==> src/rtl/hash_pkg.sv <==
// rtl/hash_pkg.sv - shared request layout, opcodes and sizing helpers for the hash-table request/response path
package hash_pkg;

  localparam int DEF_KEY_WIDTH  = 5;
  localparam int DEF_DATA_WIDTH = 25;
  localparam int OP_WIDTH       = 2;
  localparam int OP_LSB         = DEF_KEY_WIDTH + DEF_DATA_WIDTH;
  localparam int KEY_LSB        = DEF_DATA_WIDTH;

  typedef enum logic [1:0] {
    OP_SEARCH = 2'd0,
    OP_INSERT = 2'd1,
    OP_DELETE = 2'd2,
    OP_NOP    = 2'd3
  } op_e;

  function automatic int calc_beats(input int req_width, input int in_width);
    return (req_width + in_width - 1) / in_width;
  endfunction

  function automatic int calc_keep(input int req_width);
    return (req_width + 7) / 8;
  endfunction

endpackage

==> src/rtl/axis_out_reg.sv <==
// rtl/axis_out_reg.sv - single-entry stream output register holding data/last stable under back-pressure
module axis_out_reg
  import hash_pkg::*;
#(
  parameter int WIDTH = 32
) (
  input  logic             clk,
  input  logic             reset,
  input  logic [WIDTH-1:0] in_data,
  input  logic             in_last,
  input  logic             in_valid,
  output logic             in_ready,
  output logic [WIDTH-1:0] out_data,
  output logic             out_last,
  output logic             out_valid,
  input  logic             out_ready
);

  // A new word may replace the current one in the same cycle it is taken.
  assign in_ready = !out_valid || out_ready;

  always_ff @(posedge clk or posedge reset) begin
    if (reset) begin
      out_data  <= '0;
      out_last  <= 1'b0;
      out_valid <= 1'b0;
    end else if (in_valid && in_ready) begin
      out_data  <= in_data;
      out_last  <= in_last;
      out_valid <= 1'b1;
    end else if (out_ready) begin
      out_valid <= 1'b0;
    end
  end

endmodule

==> src/rtl/axi_request_packer.sv <==
// rtl/axi_request_packer.sv - packs a narrow byte stream into {op, key, data} request words, dropping partial requests
module axi_request_packer
  import hash_pkg::*;
#(
  parameter int  KEY_WIDTH     = DEF_KEY_WIDTH,
  parameter int  DATA_WIDTH    = DEF_DATA_WIDTH,
  parameter int  IN_WIDTH      = 8,
  parameter int  ERR_CNT_WIDTH = 16,
  localparam int REQ_WIDTH     = OP_WIDTH + KEY_WIDTH + DATA_WIDTH,
  localparam int BEATS         = calc_beats(REQ_WIDTH, IN_WIDTH),
  localparam int KEEP_WIDTH    = calc_keep(REQ_WIDTH)
) (
  input  logic                     clk,
  input  logic                     reset,
  input  logic [IN_WIDTH-1:0]      s_data_i,
  input  logic                     s_valid_i,
  input  logic                     s_last_i,
  output logic                     s_ready_o,
  output logic [REQ_WIDTH-1:0]     m_data_o,
  output logic                     m_valid_o,
  output logic                     m_last_o,
  output logic [KEEP_WIDTH-1:0]    m_keep_o,
  input  logic                     m_ready_i,
  output logic                     err_pulse_o,
  output logic [ERR_CNT_WIDTH-1:0] err_count_o
);

  localparam int ASM_WIDTH = BEATS * IN_WIDTH;
  localparam int CNT_WIDTH = (BEATS > 1) ? $clog2(BEATS) : 1;
  localparam logic [CNT_WIDTH-1:0] LAST_BEAT = CNT_WIDTH'(BEATS - 1);

  logic [CNT_WIDTH-1:0] cnt;
  logic [ASM_WIDTH-1:0] asm_q;
  logic [ASM_WIDTH-1:0] merged;
  logic                 out_can_load;
  logic                 accept;
  logic                 final_beat;
  logic                 partial;

  // Only the closing beat needs room in the output register; earlier beats overlap a stall.
  assign s_ready_o  = !((cnt == LAST_BEAT) && !out_can_load);
  assign accept     = s_valid_i && s_ready_o;
  assign final_beat = accept && (cnt == LAST_BEAT);
  assign partial    = accept && s_last_i && (cnt != LAST_BEAT);
  assign m_keep_o   = '1;

  always_comb begin
    merged = asm_q;
    merged[cnt*IN_WIDTH +: IN_WIDTH] = s_data_i;
  end

  always_ff @(posedge clk or posedge reset) begin
    if (reset) begin
      cnt         <= '0;
      asm_q       <= '0;
      err_pulse_o <= 1'b0;
      err_count_o <= '0;
    end else begin
      err_pulse_o <= partial;
      if (partial && (err_count_o != {ERR_CNT_WIDTH{1'b1}})) begin
        err_count_o <= err_count_o + ERR_CNT_WIDTH'(1);
      end
      if (accept) begin
        if (final_beat || s_last_i) begin
          cnt   <= '0;
          asm_q <= '0;
        end else begin
          cnt   <= cnt + CNT_WIDTH'(1);
          asm_q <= merged;
        end
      end
    end
  end

  axis_out_reg #(
    .WIDTH(REQ_WIDTH)
  ) u_out_reg (
    .clk      (clk),
    .reset    (reset),
    .in_data  (merged[REQ_WIDTH-1:0]),
    .in_last  (s_last_i),
    .in_valid (final_beat),
    .in_ready (out_can_load),
    .out_data (m_data_o),
    .out_last (m_last_o),
    .out_valid(m_valid_o),
    .out_ready(m_ready_i)
  );

endmodule
==> config.mk <==
export PLATFORM = ihp-sg13g2
export DESIGN_NAME = axi_request_packer
export DESIGN_NICKNAME = d
export VERILOG_FILES = /design/src/rtl/hash_pkg.sv /design/src/rtl/axis_out_reg.sv /design/src/rtl/axi_request_packer.sv
export SDC_FILE = /design/constraint.sdc
export NUM_CORES = 1
export LEC_CHECK = 0
export BUFFER_PORTS_ARGS = -buffer_cell sg13g2_buf_2
export CORE_ASPECT_RATIO = 1.4
export CORE_UTILIZATION = 55
export DETAILED_ROUTE_END_ITERATION = 16
export GPL_TIMING_DRIVEN = 1
export HOLD_SLACK_MARGIN = 0.06
export PLACE_DENSITY = 0.77
export SLEW_MARGIN = 40
export SYNTH_ARGS = -nofsm -noshare
export SYNTH_HDL_FRONTEND = slang
export SYNTH_HIERARCHICAL = 1
export SYNTH_SLANG_ARGS = --single-unit
==> constraint.sdc <==
create_clock -name clk -period 1.6 [get_ports clk]
set_clock_uncertainty 0.05 [all_clocks]
set_input_delay 0.32 -clock clk [delete_from_list [all_inputs] [get_ports clk]]
set_output_delay 0.32 -clock clk [all_outputs]
set_load 0.005 [all_outputs]
* Word-level counts from Yosys, hierarchy flattened
Cells that the tools add are included.
Word-level totals: register bits 85, output and inout bits 56, logic and storage cells 33, input port bits 13
Operators by class: muxes and demuxes 5, add/sub/neg operators 3, eq/ne operators 3, shifts and indexed selects 2, reduce and logical (&&, ||, !) cells 13
Operators by type and width (number):
- $neg A5 Y34 | 1
- $shift A8 B34 Y32 const A | 1
- $shiftx A8 B34 Y32 | 1
- $bwmux W32 | 1
- $mux W32 | 1
- $add A16 B1 Y16 const B | 1
- $ne A16 B16 Y1 const B | 1
- $logic_and A1 B1 Y1 | 7
- $logic_not A1 Y1 | 3
- $add A2 B1 Y2 const B | 1
- $eq A2 B2 Y1 const B | 1
- $logic_or A1 B1 Y1 | 2
- $mux W1 | 2
- $mux W2 | 1
- $ne A2 B2 Y1 const B | 1
- $reduce_bool A2 Y1 | 1

* Depth between registers and ports, before layout
depth after elaboration 9, gate-level depth with buffers 9, gate-level depth less buffers 6

* Cells and area by module
The synthesis kept the hierarchy.
By module, submodules not included:
- axi_request_packer | area each 4619.5 sq um, sequential area each 2498.4 sq um, cells each 240, times used 1
- axis_out_reg | area each 2380.5 sq um, sequential area each 1665.6 sq um, cells each 74, times used 1

* Least setup slack after synthesis
No wires, ideal clock.
path kind input to register, start in m_ready_i, end reg u_out_reg.out_data[31], stages 9, arrival time 1360 ps, slack 69 ps, setup time 122 ps, path buffers 3, required time 1428 ps, cells stage by stage nand2b_2 nand3b_1 nand2_1 buf_1 buf_1 nor2_1 nand2_2 buf_8 mux2_1
On the way: word-level cells in the longest chain between the ends 7
RTL lines:
- from (decl) | RTL line axi_request_packer.sv:23 | input logic m_ready_i,
- $logic_or A1 B1 Y1 | RTL line axis_out_reg.sv:20 | assign in_ready = !out_valid || out_ready;
- $logic_not A1 Y1 | RTL line axi_request_packer.sv:41 | assign s_ready_o = !((cnt == LAST_BEAT) && !out_can_load);
- $logic_and A1 B1 Y1 | RTL line axi_request_packer.sv:41
- $logic_not A1 Y1 | RTL line axi_request_packer.sv:41
- via s_ready_o | RTL line axi_request_packer.sv:18 | output logic s_ready_o,
- $logic_and A1 B1 Y1 | RTL line axi_request_packer.sv:42 | assign accept = s_valid_i && s_ready_o;
- $logic_and A1 B1 Y1 | RTL line axi_request_packer.sv:43 | assign final_beat = accept && (cnt == LAST_BEAT);
- via final_beat | RTL line axi_request_packer.sv:37 | logic final_beat;
- $logic_and A1 B1 Y1 | RTL line axis_out_reg.sv:27 | end else if (in_valid && in_ready) begin
- to (signal assigned) | RTL line axis_out_reg.sv:28 | out_data <= in_data;
- to (decl) | RTL line axis_out_reg.sv:13 | output logic [WIDTH-1:0] out_data,
The timed path passes the listed nets, and every way through them passes these cells. A chain may end at the register's enable or synchronous reset.

* Worst setup path in the final report
start reg err_count_o[2], end reg err_count_o[14]
On the way: word-level cells in the longest chain between the ends 2, elaborated cells between the ends (all ways) 3, those cells by class 1 x add/sub; 1 x eq/ne; 1 x reduce/logical
RTL lines:
- from (decl) | RTL line axi_request_packer.sv:25 | output logic [ERR_CNT_WIDTH-1:0] err_count_o
- from (signal assigned) | RTL line axi_request_packer.sv:61 | err_count_o <= err_count_o + ERR_CNT_WIDTH'(1);
- parallel branches: the longest is 2 deep, another holds $add A16 B1 Y16
Several ways; the timed one is not identified.

==> reports/metrics.csv <==
stage;metric;value;unit
outcome;status;complete, but fails checks;
outcome;violations;max-fanout violations;
job;maxCapViolCount;0;
floorplan;design.core.area;0.0122;sq mm
synthesis;yosysTopAreaCell;dfrbpq_1;
sta;worst_slack;0.218;ns
placement;place_congestion;0.514;
worst_setup_path;critPathBufInv;0;
global_route;gr-total-overflow;0;
sta;hold_violations;0;
cts;postCtsSetupBuffers;0;
global_route;use_metal4;0;
global_route;grt_max_degree;17;
sta;maxSlewViolCount;0;
pwr;power_leakage;316;nW
floorplan;nWellTaps;0;
sta;period_minus_slack;1.38;ns
routing;drt-initial-drc-count;121;
worst_setup_path;critical_path_class;reg -> reg;
sta;fanout_violations;1;
pwr;sw_frac_of_total;0.182;
placement;numPortBuffers;64;
placement;pre_cts_slack;0.118;ns
cells_and_area;fillers;545;
worst_setup_path;end_kind;flop;
sta;max_freq;724;MHz
pwr;ir_drop;4.06;mV
pwr;powerDensity;723;mW/mm^2
synthesis;ys_ff_latch;85;
placement;place_hpwl;9.21;mm
floorplan;start_util;0.573;
cts;clock_path_buffers;2;
global_route;use_metal3;0.118;
worst_setup_path;cp.arrival;1.55;ns
cells_and_area;drive_above_1_share;0.221;
cells_and_area;syn_to_final_growth;15.9;%
routing;vias_per_cell;6.25;
floorplan;die_h;168;um
cells_and_area;nets;424;
global_route;grt_usage;0.0784;
cts;cts_buffers;17;
routing;drc;0;
synthesis;yosys.area.top_type_share;0.595;
cts;clk_latency;0.33;ns
routing;ant_nets;0;
worst_setup_path;critPathLaunchType;flop;
pwr;clock_power_share;0.224;
sta;worstMarginPinSlew;0.353;ns
worst_setup_path;critPathMaxStageDelay;0.35;ns
worst_setup_path;critical_path_peak_fanout;7;
synthesis;synth_commonest_cells;dfrbpq_1, mux2_1, nor2b_1, a21o_1;
global_route;grt.busiest_layer;Metal2;
cts;tritoncts;built;
sta;fin_setup_tns;0;ns
sta;relSlewSlack;0.859;
global_route;antenna_found_initial;0;
cts;clockRootBuffer;buf_4;
synthesis;ys.warnings.count;4;
cts;clock_sinks;85;
pwr;p_sw;1.07;mW
cts;post_cts_resize_count;0;
sta;grt_setup_unrepaired;no;
pwr;p_comb_frac;0.149;
routing;drt_wl_total;11.9;mm
pwr;seqPwrFrac;0.627;
routing;num_vias;2626;
routing;drtPass1Iterations;4;
synthesis;yosysSeqAreaShare;0.595;
synthesis;syn_area_per_cell;22.3;sq um
global_route;grt_pass1_wl;19.1;mm
worst_setup_path;cp_slowest_cell;nor4_2;
sta;hold_ws;0.159;ns
synthesis;syn_inst;314;
floorplan;die_area;0.0220;sq mm
hold_path;hp-class;in -> reg;
worst_setup_path;required;1.77;ns
synthesis;mappedNetlistArea;0.00700;sq mm
floorplan;die_w;130;um
global_route;use_metal2;0.207;
sta;setup_viol;0;
worst_setup_path;path_cells;nand3_1, nor4_2, nand4_1, mux2_1;
cells_and_area;n_antenna_cell;0;
synthesis;synth_area_leaders;dfrbpq_1, mux2_1, a21o_1, nor2b_1, a21oi_1;
floorplan;core.rowCount;34;
cts;cts_hold_buf;0;
cts;path_clk_slew;0.03;ns
worst_setup_path;critPathTopFamily;simple AND/OR/NAND/NOR gates;
routing;routedWlPerCell;28.4;um
cts;htree_levels;4;
synthesis;synth.most_common_cell;dfrbpq_1;
global_route;first_global_vias;2823;
sta;finalCritPeriodShare;0.864;
synthesis;synth_cell_types;29;
floorplan;io_pins;69;
pwr;p_int;4.80;mW
synthesis;ys.flop_type;dfrbpq_1;
## sequential cells by signal, indices dropped and copies added (netlist names)
register / count
asm_q: 32
u_out_reg/out_data: 32
err_count_o: 16
cnt: 2
err_pulse_o: 1
u_out_reg/out_last: 1
u_out_reg/out_valid: 1
## metal layers
layer / part of all wire / wire length, um
Metal3: 0.44 / 5210
Metal5: 0.0017 / 20
Metal2: 0.54 / 6420
Metal4: 0.023 / 276
## cells in the final DEF, fill, tap and decap left out
master    synthesis  routed
o21ai_1           2       2
buf_8             3      17
a21o_1           25      25
buf_4             0       3
and2_1           12      12
tiehi             1       4
and4_1            2       2
or3_1             1       1
xnor2_1           3       3
buf_2             2      65
dfrbpq_1         85      85
nor2b_1          26      26
nand2b_2          1       1
nor4_1            1       1
nand2_2           2       2
nor2_1            8       8
nand3b_1          1       1
nor3_1            1       1
xor2_1            1       1
nand3_1           6       6
inv_1             8      19
nand2_1          13      13
a21oi_1          13      13
nand4_1           8       8
and3_1            1       1
buf_1            13      25
nor4_2            2       2
mux2_2            3       3
mux2_1           65      65
nand2b_1          5       5
## logic make-up (layout without fill, tap and decap cells)
family / Yosys count / after routing / share of synthesized area
AO/OA/AOI/OAI: 40 / 40 / 0.0648
XOR/XNOR: 4 / 4 / 0.00829
buffers and inverters: 26 / 129 / 0.0324
flip-flops: 85 / 85 / 0.595
multiplexers: 68 / 68 / 0.177
other: 1 / 4 / 0.00104
AND/OR/NAND/NOR: 90 / 90 / 0.122
## cell type report
| class | count | area [sq um] | area share |
|---|---|---|---|
| Multi-Input combinational cell | 202 | 2600 | 0.321 |
| Tie cell | 4 | 29.0 | 0.00358 |
| Clock buffer | 17 | 392 | 0.0483 |
| Timing Repair Buffer | 93 | 824 | 0.102 |
| Sequential cell | 85 | 4160 | 0.513 |
| Inverter | 8 | 43.5 | 0.00537 |
| Clock inverter | 11 | 59.9 | 0.00738 |
## path summary, 6_finish.rpt
path / from / endpoint / slack, ns / depth (start not counted)
setup / recovery: err_count_o[2] / err_count_o[14] / 0.22 / 4
hold / removal: s_last_i / u_out_reg/out_last / 0.16 / 2
setup reg to reg: err_count_o[2] / err_count_o[14] / 0.22 / 4
hold reg to reg: asm_q[28] / asm_q[28] / 0.22 / 1
max in group asynchronous: reset / err_count_o[4] / 0.82 / 4
min in group asynchronous: reset / asm_q[29] / 0.28 / 2
## per-stage QoR
| stage | util | power, mW | cells | area (sq um) |
|---|---|---|---|---|
| 2_1_floorplan | - | 4.16 | 317 | 7020 |
| 3_3_place_gp | 0.627 | 4.58 | 392 | 7660 |
| 3_5_place_dp | 0.627 | 4.61 | 392 | 7660 |
| 4_1_cts | 0.664 | 5.93 | 420 | 8110 |
| 5_1_grt | 0.664 | 6.12 | 420 | 8110 |
| 6_report | 0.664 | 5.87 | 420 | 8110 |
## worst reg2reg max path: cells and delay by family, from the launching register on
family	cells	stage delay (ns)
and+or+nand+nor	3	0.81
muxes	1	0.17
DFF	1	0.24
## power by group through the flow
stage                     clock network, mW  registers [mW]  logic [mW]
after floorplan                           0            3.68       0.485
after global placement                    0            3.71       0.876
after detailed placement                  0            3.72       0.889
after CTS                              1.34            3.69       0.893
after global routing                   1.43            3.72       0.967
final                                  1.32            3.68       0.872
No activity file was read; power rests on OpenSTA's default activity.
